$ cat src/rtl/change_dispenser.sv
// ---------------------------------------------------------------------------
// change_dispenser
//
// Return-change engine for the soda machine. The vending controller hands
// over a change amount in cents. This block breaks the amount down greedily
// into quarters, dimes and nickels and pays it out one coin at a time to the
// coin ejector over a valid/ack handshake.
//
// Parameters:
//   WIDTH   - width of the amount / remaining-change datapath (cents)
//   QUARTER - quarter value in cents
//   DIME    - dime value in cents
//   NICKEL  - nickel value in cents, the smallest dispensable unit
//
// Ports:
//   clk        - clock, rising-edge active
//   nrst       - asynchronous active-low reset
//   start      - request to dispense `amount`; only looked at while idle
//   amount     - change to return, in cents
//   coin_ack   - ejector accepted the presented coin this cycle
//   coin_valid - a coin request is being presented
//   coin_sel   - coin type: 11 quarter, 10 dime, 01 nickel, 00 none
//   busy       - a transaction is in progress (dispensing or finishing)
//   done       - one-cycle pulse at the end of a transaction
//   error      - a non-zero residue below a nickel was left over; held
//                until the next accepted start
//   remain     - change not yet dispensed
//   coin_count - coins accepted in the current / last transaction
// ---------------------------------------------------------------------------
module change_dispenser #(
   parameter int WIDTH   = 8,
   parameter int QUARTER = 25,
   parameter int DIME    = 10,
   parameter int NICKEL  = 5
) (
   input  logic             clk,
   input  logic             nrst,
   input  logic             start,
   input  logic [WIDTH-1:0] amount,
   input  logic             coin_ack,
   output logic             coin_valid,
   output logic [1:0]       coin_sel,
   output logic             busy,
   output logic             done,
   output logic             error,
   output logic [WIDTH-1:0] remain,
   output logic [WIDTH-1:0] coin_count
);

   // FSM encoding kept as plain constants so older tooling can read it.
   localparam logic [1:0] ST_IDLE     = 2'd0;
   localparam logic [1:0] ST_DISPENSE = 2'd1;
   localparam logic [1:0] ST_DONE     = 2'd2;

   localparam logic [1:0] SEL_NONE    = 2'b00;
   localparam logic [1:0] SEL_NICKEL  = 2'b01;
   localparam logic [1:0] SEL_DIME    = 2'b10;
   localparam logic [1:0] SEL_QUARTER = 2'b11;

   localparam logic [WIDTH-1:0] QUARTER_VAL = WIDTH'(QUARTER);
   localparam logic [WIDTH-1:0] DIME_VAL    = WIDTH'(DIME);
   localparam logic [WIDTH-1:0] NICKEL_VAL  = WIDTH'(NICKEL);

   logic [1:0]       state_q,      state_d;
   logic [WIDTH-1:0] remain_q,     remain_d;
   logic [WIDTH-1:0] coin_count_q, coin_count_d;
   logic             error_q,      error_d;

   logic             in_dispense;
   logic             coin_avail;
   logic [1:0]       sel;
   logic [WIDTH-1:0] sel_value;
   logic             transfer;

   // Coin selection is purely a function of state and remaining change, so
   // the request stays stable while the ejector stalls. A coin is picked
   // only when remain covers its value, which keeps the later subtraction
   // from ever underflowing.
   always_comb begin
      in_dispense = (state_q == ST_DISPENSE);
      coin_avail  = (remain_q >= NICKEL_VAL);
      sel         = SEL_NONE;
      sel_value   = '0;
      if (in_dispense) begin
         if (remain_q >= QUARTER_VAL) begin
            sel       = SEL_QUARTER;
            sel_value = QUARTER_VAL;
         end else if (remain_q >= DIME_VAL) begin
            sel       = SEL_DIME;
            sel_value = DIME_VAL;
         end else if (coin_avail) begin
            sel       = SEL_NICKEL;
            sel_value = NICKEL_VAL;
         end
      end
      transfer = in_dispense && coin_avail && coin_ack;
   end

   // Next-state and datapath update. Registers hold by default; start is
   // only honoured in idle, so a request during a transaction is dropped
   // and amount is not re-sampled.
   always_comb begin
      state_d      = state_q;
      remain_d     = remain_q;
      coin_count_d = coin_count_q;
      error_d      = error_q;
      case (state_q)
         ST_IDLE: begin
            if (start) begin
               remain_d     = amount;
               coin_count_d = '0;
               error_d      = 1'b0;
               state_d      = ST_DISPENSE;
            end
         end
         ST_DISPENSE: begin
            if (coin_avail) begin
               if (transfer) begin
                  remain_d     = remain_q - sel_value;
                  coin_count_d = coin_count_q + WIDTH'(1);
               end
            end else begin
               // Anything left here is a residue no coin can cover; it is
               // reported and left visible on remain.
               error_d = (remain_q != '0);
               state_d = ST_DONE;
            end
         end
         ST_DONE: begin
            state_d = ST_IDLE;
         end
         default: begin
            state_d = ST_IDLE;
         end
      endcase
   end

   // State registers. Reset abandons any coin request in flight
   // immediately; no done pulse follows.
   always_ff @(posedge clk or negedge nrst) begin
      if (!nrst) begin
         state_q      <= ST_IDLE;
         remain_q     <= '0;
         coin_count_q <= '0;
         error_q      <= 1'b0;
      end else begin
         state_q      <= state_d;
         remain_q     <= remain_d;
         coin_count_q <= coin_count_d;
         error_q      <= error_d;
      end
   end

   assign coin_valid = in_dispense && coin_avail;
   assign coin_sel   = sel;
   assign busy       = (state_q == ST_DISPENSE) || (state_q == ST_DONE);
   assign done       = (state_q == ST_DONE);
   assign error      = error_q;
   assign remain     = remain_q;
   assign coin_count = coin_count_q;

endmodule

$ cat config.mk
export PLATFORM = asap7
export DESIGN_NAME = change_dispenser
export DESIGN_NICKNAME = d
export VERILOG_FILES = /design/src/rtl/change_dispenser.sv
export SDC_FILE = /design/constraint.sdc
export NUM_CORES = 1
export LEC_CHECK = 0
export BUFFER_PORTS_ARGS = -buffer_cell BUFx2_ASAP7_75t_R
export CORE_ASPECT_RATIO = 0.8
export CORE_UTILIZATION = 50
export CORNER = TC
export CTS_CLUSTER_SIZE = 30
export DETAILED_ROUTE_END_ITERATION = 7
export HOLD_SLACK_MARGIN = 8.0
export PLACE_DENSITY_LB_ADDON = 0.25
export SLEW_MARGIN = 0
export SYNTH_ARGS = -nofsm -noshare
export SYNTH_HDL_FRONTEND = slang
export SYNTH_SLANG_ARGS = --single-unit
$ cat constraint.sdc
# times in ps, capacitances in fF
create_clock -name clk -period 370 [get_ports clk]
set_clock_uncertainty 20 [all_clocks]
set_input_delay 37 -clock clk [delete_from_list [all_inputs] [get_ports clk]]
set_output_delay 37 -clock clk [all_outputs]
set_load 0.5 [all_outputs]
# Yosys cells after proc, flatten, opt, wreduce, memory -nomap -nowiden
# Cells that the tools add are included.
[totals]
reg_bits = 19
input_bits = 12
output_inout_bits = 22
word_cells = 46
[classes]
n_lt_le_gt_ge = 3
eq_ne = 6
n_reduce_logical = 9
n_addsub = 2
muxes = 22
[ops]
columns = ["op", "n"]
rows = [
  ["8-bit two-way mux", 6],
  ["8-bit one-hot mux with 2 select lines", 2],
  ["2-bit two-way mux", 5],
  ["5-bit two-way mux", 2],
  ["8-bit by 1-bit adder with 8-bit output, second input constant", 1],
  ["8-bit by 3-bit greater-or-equal comparator with 1-bit output, second input constant", 1],
  ["8-bit by 4-bit greater-or-equal comparator with 1-bit output, second input constant", 1],
  ["8-bit by 5-bit greater-or-equal comparator with 1-bit output, second input constant", 1],
  ["8-bit nonzero test", 1],
  ["8-bit subtractor", 1],
  ["4-bit two-way mux", 1],
  ["2-bit by 1-bit inequality test with 1-bit output, second input constant", 2],
  ["2-bit inequality test, second input constant", 2],
  ["2-bit one-hot mux with 2 select lines", 1],
  ["4-bit AND reduction", 1],
  ["1-bit two-way mux", 3],
  ["3-bit two-way mux", 1],
  ["3-bit AND reduction", 1],
  ["2-bit by 1-bit == test with 1-bit output, second input constant", 1],
  ["2-bit == test, second input constant", 1],
  ["1-bit logical AND", 2],
  ["2-bit zero test", 1],
  ["1-bit one-hot mux with 2 select lines", 1],
  ["2-bit AND reduction", 1],
  ["other kinds (2)", 2],
]

# Longest topological paths before layout
# Gate-level depths: netlist (run 1).
[depth]
ltp_word = 9
depth_mapped = 12
depth_no_buf = 9

# Worst setup path after synthesis (run 1)
# Ideal clock, no wire load.
[synth_timing]
kind = "flip-flop to flip-flop"
start = "register remain_q[3] (netlist: remain[3])"
end = "register remain_q[4] (netlist: remain[4])"
slack_ps = -48.6
stages_incl_launch_ff = 13
synth_period_minus_slack_ps = 418.6
t_arrival_ps = 379.7
n_path_buf = 3
cell_sequence = "DFFASRHQNx1 BUFx3 OR2x2 OA21x2 BUFx3 AO21x1 BUFx2 FAx1 AO21x1 AO32x1 OR3x1 AND4x1 AO211x2"
[synth_via]
elab_chain_len = 9
[synth_lines]
columns = ["item", "line", "rtl"]
rows = [
  ["start, declared", "65", "logic [WIDTH-1:0] remain_q, remain_d;"],
  ["start signal, assigned", "148", "remain_q <= remain_d;"],
  ["8-bit by 3-bit greater-or-equal comparator with 1-bit output", "81", "coin_avail = (remain_q >= NICKEL_VAL);"],
  ["3-bit two-way mux", "91", "end else if (coin_avail) begin"],
  ["4-bit two-way mux", "88", "end else if (remain_q >= DIME_VAL) begin"],
  ["5-bit two-way mux", "85", "if (remain_q >= QUARTER_VAL) begin"],
  ["5-bit two-way mux", "84", "if (in_dispense) begin"],
  ["8-bit subtractor", "119", "remain_d = remain_q - sel_value;"],
  ["8-bit two-way mux", "118", "if (transfer) begin"],
  ["8-bit two-way mux", "117", "if (coin_avail) begin"],
  ["8-bit one-hot mux with 2 select lines", "107", "case (state_q)"],
]
# Parallel ways exist; a longest one is shown, timed or not. The select of a mux whose other input is x is not followed.
# A chain may end at the register's enable or synchronous reset.

# Worst setup path in the final report (run 1)
[layout_timing]
start = "register remain_q[2] (netlist: remain[2])"
end = "register remain_q[4] (netlist: remain[4])"
# The elaborated chain is that of the path after synthesis.

==> results.sh, run 1 <==
export IMPL_gp_congestion=0.549
export IMPL_cts_root_buf="BUFx2"
export IMPL_cts_num_sinks=19
export IMPL_critPathRequiredTime_ps=384
export IMPL_grt_max_degree=20
export IMPL_drt_iter0_drc=60
export IMPL_dp_hpwl_um=411
export IMPL_grt_pass1_vias=1901
export IMPL_numCtsBuffers=3
export IMPL_postSynthAreaPerCell_um2=0.129
export IMPL_yosysSeqAreaShare_pct=32.6
export IMPL_area_growth_syn_to_layout_pct=35.3
export IMPL_period_share_pct=106
export IMPL_synthTopCellsByArea="DFFASRHQNx1, AND2x2, AO21x1, AND3x1, INVx1"
export IMPL_max_slew_margin_rel_pct=69.3
export IMPL_r2r_end="remain[4]"
export IMPL_cp_data_arrival_time_ps=408
export IMPL_synth_most_common_cell="INVx1"
export IMPL_grtUsagem4_pct=2.35
export IMPL_r2r_worst_path_cells=9
export IMPL_yosysWarnings=1
export IMPL_drt_vias_per_instance=6.65
export IMPL_ioPinCount=34
export IMPL_num_antenna_cells=0
export IMPL_report_final_hold_viol_count=0
export IMPL_synthTopCellsByCount="INVx1, DFFASRHQNx1, AND2x2, AO21x1, AND3x1"
export IMPL_dr_wl_m4_um=57
export IMPL_setup_viol=3
export IMPL_overflow=0
export IMPL_clkLatencyLatePin_ps=48
export IMPL_yosysUniqueCellTypes=34
export IMPL_status="complete, but fails checks"
export IMPL_wl_m2_um=195
export IMPL_clk_pin_slew_ps=34
export IMPL_routed_wirelength_um=550
export IMPL_synth_top_area_cell="DFFASRHQNx1"
export IMPL_max_freq_mhz=2540
export IMPL_min_to="remain[0]"
export IMPL_min_path_cells=3
export IMPL_worst_pin_slew_ps=98.3
export IMPL_worstReg2RegStart="remain[2]"
export IMPL_synth_area_um2=22.1
export IMPL_antenna_left=0
export IMPL_setup_slack_ps=-23.8
export IMPL_dieArea_um2=75.0
export IMPL_m3_length_um=272
export IMPL_fin_util_pct=71.3
export IMPL_portBuffers=33
export IMPL_setup_tns_final_ps=-52.9
export IMPL_crit_path_start_kind="register"
export IMPL_failed_checks="negative setup slack"
export IMPL_min_from="amount[0]"
export IMPL_row_count=21
export IMPL_slew_viol_final=0
export IMPL_fp_dieW_um=9.44
export IMPL_rsz0062_at_grt="yes"
export IMPL_synth_top_area_share_pct=32.6
export IMPL_synth_cells=172
export IMPL_grt_pass1_wl_um=877
export IMPL_m3_usage_pct=19.1
export IMPL_drive_above_1_share_pct=45.5
export IMPL_m2_usage_pct=20.9
export IMPL_cts_tree="done"
export IMPL_synthFlopType="DFFASRHQNx1"
export IMPL_busiest_layer="M2"
export IMPL_critical_path_max_fanout=6
export IMPL_synth_ff_latch_count=19
export IMPL_p_leak_uw=0.0226
export IMPL_core_area_um2=41.9
export IMPL_hold_path_class="input pin to register"
export IMPL_drt_pre_antenna_iters=4
export IMPL_r2r_slack_ps=-24
export IMPL_initial_core_util_pct=52.7
export IMPL_fp_dieH_um=7.95
export IMPL_post_route_min_period_ps=394
export IMPL_cts_max_level=1
export IMPL_layout_nets=278
export IMPL_grt_total_usage_pct=9.30
export IMPL_async_reset_ff_share_pct=100
export IMPL_drcViolationCount=0
export IMPL_routedWlPerCell_um=1.80
export IMPL_route_vias_total=2035
export IMPL_vdd_drop_max_mv=6.17
export IMPL_maxCapViolCount=0
export IMPL_clockBufferDepth=2
export IMPL_cellPowerDensity_mw_per_mm2=19500
export IMPL_endpoint_kind="register"
export IMPL_path_class="register to register"
[routing by layer]
metal  part of all wire (%)  vias to the layer above
M1                        -                      767
M6                        0                        0
M3                       49                      143
M5                      4.4                        0
M4                       10                       29
M7                        0                        -
M2                       35                     1096
[timing repair]
action / 4_1_cts / 5_1_grt
endpoints found under the hold margin: 26 / 0
hold buffers: 14 / 0
endpoints found under the setup margin: 2 / 4
gates resized for setup: 1 / 4
setup buffers: 2 / 3
pin swaps: 4 / 1
[cell type report]
type                            count  area (um2)
Clock buffer                        4       0.292
Fill cell                         222        12.0
Inverter                           23        1.01
Sequential cell                    19        7.20
Tie cell                           19       0.831
Timing Repair Buffer               82        6.66
Multi-Input combinational cell    117        12.7
Tap cell                           42        1.22
[worst max path at each step]
stage,start,to,cells past startpoint
finish,remain[2],remain[4],9
global route,remain[3],remain[4],9
CTS,remain[3],remain[4],9
detailed placement,remain[3],remain[4],9
global placement,remain[4],remain[4],10
floorplan,remain[6],remain[4],11
[state kept, by name, summed over array words and instances (netlist names)]
signal	count
remain	8
coin_count	8
error	1
state_q	2
[critical path, cell delays in order (launching register included)]
cell and delay [ps]:
DFFASRHQNx1 86, AND3x1 32, OA21x2 31, AO21x1 29, FAx1 40, AO21x1 25, AO32x1 33, OR3x1 25
AND4x1 34, AO211x2 23
[layout by cell type (no fill, tap or decap)]
master	netlist	final
AO32x1	2	2
AOI21x1	4	4
OR3x2	0	1
OA21x2	2	2
XNOR2x2	3	3
OR2x2	4	4
OA31x2	1	1
OAI22x1	1	1
AND5x1	3	3
AO21x1	13	13
AOI211x1	2	2
TIEHIx1	1	19
OAI21x1	7	7
AO211x2	3	3
BUFx3	2	32
AND2x2	13	13
AND4x2	0	1
OR3x1	10	9
OA211x2	3	3
INVx1	23	23
BUFx6f	4	3
AO222x2	1	1
BUFx2	6	51
AO221x1	3	3
OR5x1	4	4
AND4x1	4	3
NAND3x1	1	1
NOR2x1	8	8
FAx1	1	1
OR4x1	2	2
AND3x1	12	12
DFFASRHQNx1	19	19
NAND2x1	7	7
XOR2x2	1	1
AO22x2	1	1
AO22x1	1	1
[metrics by stage]
step / hold slack [ps] / worst slack (ps) / power [uW] / area, um2 / std cells
global route: 9.38 / -31.0 / 604 / 29.9 / 306
global placement: 31.5 / -7.25 / 514 / 28.0 / 283
CTS: 11.1 / -14.9 / 562 / 29.5 / 303
finish: 11.6 / -23.8 / 584 / 29.9 / 306
detailed placement: 32.2 / -16.2 / 522 / 28.0 / 283
floorplan: -4.16 / -38.5 / 410 / 23.0 / 190
[cells by family after synthesis]
| group | synth area share (%) |
|---|---|
| AND/OR/NAND/NOR | 28.5 |
| buffers and inverters | 9.95 |
| adder cells (fa/ha/maj) | 0.923 |
| other | 0.198 |
| flip-flops | 32.6 |
| AO/OA/AOI/OAI | 24.9 |
| XOR/XNOR | 2.90 |
[power by group]
part	leakage, uW	total [uW]	switching [uW]	internal, uW
clock network	0.000273	31.3	20.2	11.1
registers	0.00309	112	25.0	86.8
logic	0.0192	441	207	234
No activity file was read; power rests on OpenSTA's default activity.
==> run 2: changes to the inputs <==
--- a/config.mk
+++ b/config.mk
@@ -5,6 +5,7 @@
 export SDC_FILE = /design/constraint.sdc
 export NUM_CORES = 1
 export LEC_CHECK = 0
+export ABC_AREA = 1
 export BUFFER_PORTS_ARGS = -buffer_cell BUFx2_ASAP7_75t_R
 export CORE_ASPECT_RATIO = 0.8
 export CORE_UTILIZATION = 50
==> results.sh, run 2 <==
export IMPL_report_final_hold_viol_count=0
export IMPL_path_class="register to register"
export IMPL_yosysSeqAreaShare_pct=35.5
export IMPL_cts_root_buf="BUFx2"
export IMPL_max_slew_margin_rel_pct=72.8
export IMPL_cts_num_sinks=19
export IMPL_layout_nets=262
export IMPL_slew_viol_final=0
export IMPL_critical_path_max_fanout=4
export IMPL_cts_tree="done"
export IMPL_clkLatencyLatePin_ps=48
export IMPL_synthTopCellsByArea="DFFASRHQNx1, AOI21x1, NOR2x1, INVx1, NAND2x1"
export IMPL_synthFlopType="DFFASRHQNx1"
export IMPL_vdd_drop_max_mv=5.02
export IMPL_drt_pre_antenna_iters=2
export IMPL_row_count=20
export IMPL_area_growth_syn_to_layout_pct=39.5
export IMPL_cp_data_arrival_time_ps=385
export IMPL_postSynthAreaPerCell_um2=0.131
export IMPL_drive_above_1_share_pct=46.0
export IMPL_synth_ff_latch_count=19
export IMPL_drcViolationCount=0
export IMPL_route_vias_total=1716
export IMPL_worst_pin_slew_ps=87.1
export IMPL_setup_tns_final_ps=0
export IMPL_crit_path_start_kind="register"
export IMPL_wl_m2_um=155
export IMPL_setup_slack_ps=1.29
export IMPL_critPathRequiredTime_ps=386
export IMPL_path_cells="NOR2x1 > NAND2x1 > AOI21x1 > INVx2 > AOI21x1 > INVx2 > FAx1 > INVx1 > NAND3x1 > OAI21x1 > XOR2x2 > AOI21x1 > INVx2"
export IMPL_synth_top_area_share_pct=35.5
export IMPL_path_delay_family="flip-flops"
export IMPL_ioPinCount=34
export IMPL_crit_buf_inv=4
export IMPL_fin_area_um2=28.3
export IMPL_yosysUniqueCellTypes=29
export IMPL_mostFrequentLayoutCells="BUFx2, INVx1, BUFx3"
export IMPL_grt_max_degree=20
export IMPL_fp_dieH_um=7.70
export IMPL_fin_util_pct=74.0
export IMPL_grt_pass1_wl_um=747
export IMPL_synth_area_um2=20.3
export IMPL_holdWs_ps=15.5
export IMPL_layout_commonest_cell="BUFx2"
export IMPL_synth_top_area_cell="DFFASRHQNx1"
export IMPL_max_freq_mhz=2710
export IMPL_post_route_min_period_ps=369
export IMPL_hold_path_class="input pin to register"
export IMPL_m3_length_um=220
export IMPL_p_leak_uw=0.0208
export IMPL_grt_pass1_vias=1675
export IMPL_async_reset_ff_share_pct=100
export IMPL_crit_slowest_cell="DFFASRHQNx1"
export IMPL_endpoint_kind="register"
export IMPL_drt_vias_per_instance=5.96
export IMPL_max_stage_delay_ps=92
export IMPL_initial_core_util_pct=53.1
export IMPL_antenna_left=0
export IMPL_cts_max_level=1
export IMPL_portBuffers=33
export IMPL_cellPowerDensity_mw_per_mm2=20500
export IMPL_synth_cells=155
export IMPL_setup_viol=0
export IMPL_dp_hpwl_um=344
export IMPL_maxCapViolCount=0
export IMPL_dieArea_um2=70.2
export IMPL_clockBufferDepth=2
export IMPL_routed_wirelength_um=440
export IMPL_gp_congestion=0.503
export IMPL_clk_pin_slew_ps=35
export IMPL_num_antenna_cells=0
export IMPL_dpl_instance_area_um2=25.7
export IMPL_synth_most_common_cell="INVx1"
export IMPL_status="complete, no violations"
export IMPL_core_area_um2=38.2
export IMPL_pre_cts_ws_ps=0.146
export IMPL_dr_wl_m4_um=49
export IMPL_period_share_pct=99.7
export IMPL_drt_iter0_drc=20
export IMPL_grt_total_usage_pct=8.27
export IMPL_numCtsBuffers=3
export IMPL_yosysWarnings=1
export IMPL_overflow=0
export IMPL_routedWlPerCell_um=1.53
export IMPL_synthTopCellsByCount="INVx1, DFFASRHQNx1, NOR2x1"
export IMPL_rsz0062_at_grt="yes"
export IMPL_fp_dieW_um=9.12
## run 2: changes by cell type after synthesis, moves of 6 or more
| cell | delta |
|---|---|
| OR3x1 | -6 |
| AND2x2 | -9 |
| AOI21x1 | +10 |
| NOR2x1 | +7 |
| AO21x1 | -6 |
## run 2: through the flow
stage | cells | power, uW
after global routing | 288 | 602
after detailed placement | 259 | 513
after global placement | 259 | 506
after floorplan | 173 | 413
after CTS | 286 | 570
final | 288 | 579
## run 2: metal layers
metal | vias up | part of all wire, % | GRT usage, %
M4 | 22 | 11 | 2.23
M7 | - | 0 | 0
M6 | 0 | 0 | 0
M2 | 901 | 35 | 17.5
M3 | 130 | 50 | 18.1
M5 | 0 | 3.0 | 2.18
M1 | 663 | - | -
## run 2: area by class of cell
type / instances / area, um2
Tap cell: 40 / 1.17
Fill cell: 209 / 9.91
Multi-Input combinational cell: 101 / 11.4
Sequential cell: 19 / 7.20
Tie cell: 19 / 0.831
Inverter: 32 / 1.60
Timing Repair Buffer: 73 / 5.63
Clock buffer: 4 / 0.423
## run 2: timing repair
| item | 4_1_cts | 5_1_grt |
|---|---|---|
| gates resized for setup | 2 | 4 |
| hold buffers | 18 | 1 |
| pin swaps | 5 | 4 |
| hold endpoints to repair | 28 | 1 |
| endpoints found under the setup margin | 1 | 4 |
| setup buffers | 5 | 1 |
## run 2: power by group
part           internal [uW]  leakage [uW]  switching [uW]
clock                   19.7      0.000512            20.6
combinational            205        0.0171             226
sequential              85.7       0.00310            22.0
total                    310        0.0208             268
## run 2: final timing paths
check / end / cells after the start / slack [ps] / from
worst min register to register: coin_count[4] / 1 / 35 / coin_count[4]
max in group asynchronous: coin_count[0] / 4 / 285 / nrst
worst min-delay path: remain[4] / 5 / 15 / amount[4]
worst max-delay path: remain[4] / 13 / 1 / remain[3]
min in group asynchronous: remain[3] / 4 / 19 / nrst
worst max register to register: remain[4] / 13 / 1 / remain[3]
## run 2: kinds of logic (layout without fill, tap and decap cells)
kind of cell / count (synthesis) / after routing / share of synthesized area [%]
compound gates: 40 / 40 / 22.7
xor+xnor: 7 / 7 / 5.54
fa+ha+maj: 1 / 1 / 1.01
buf+inv: 34 / 109 / 8.77
flops: 19 / 19 / 35.5
other cells: 1 / 19 / 0.216
simple gates: 53 / 53 / 26.2
## run 2: worst reg2reg max path: cells and delay by family (launching register included)
| family | cells | stage delay [ps] |
|---|---|---|
| AO/OA/AOI/OAI | 4 | 65 |
| AND/OR/NAND/NOR | 3 | 63 |
| adder cells (fa/ha/maj) | 1 | 26 |
| flip-flops | 1 | 92 |
| XOR/XNOR | 1 | 38 |
| buffers and inverters | 4 | 53 |
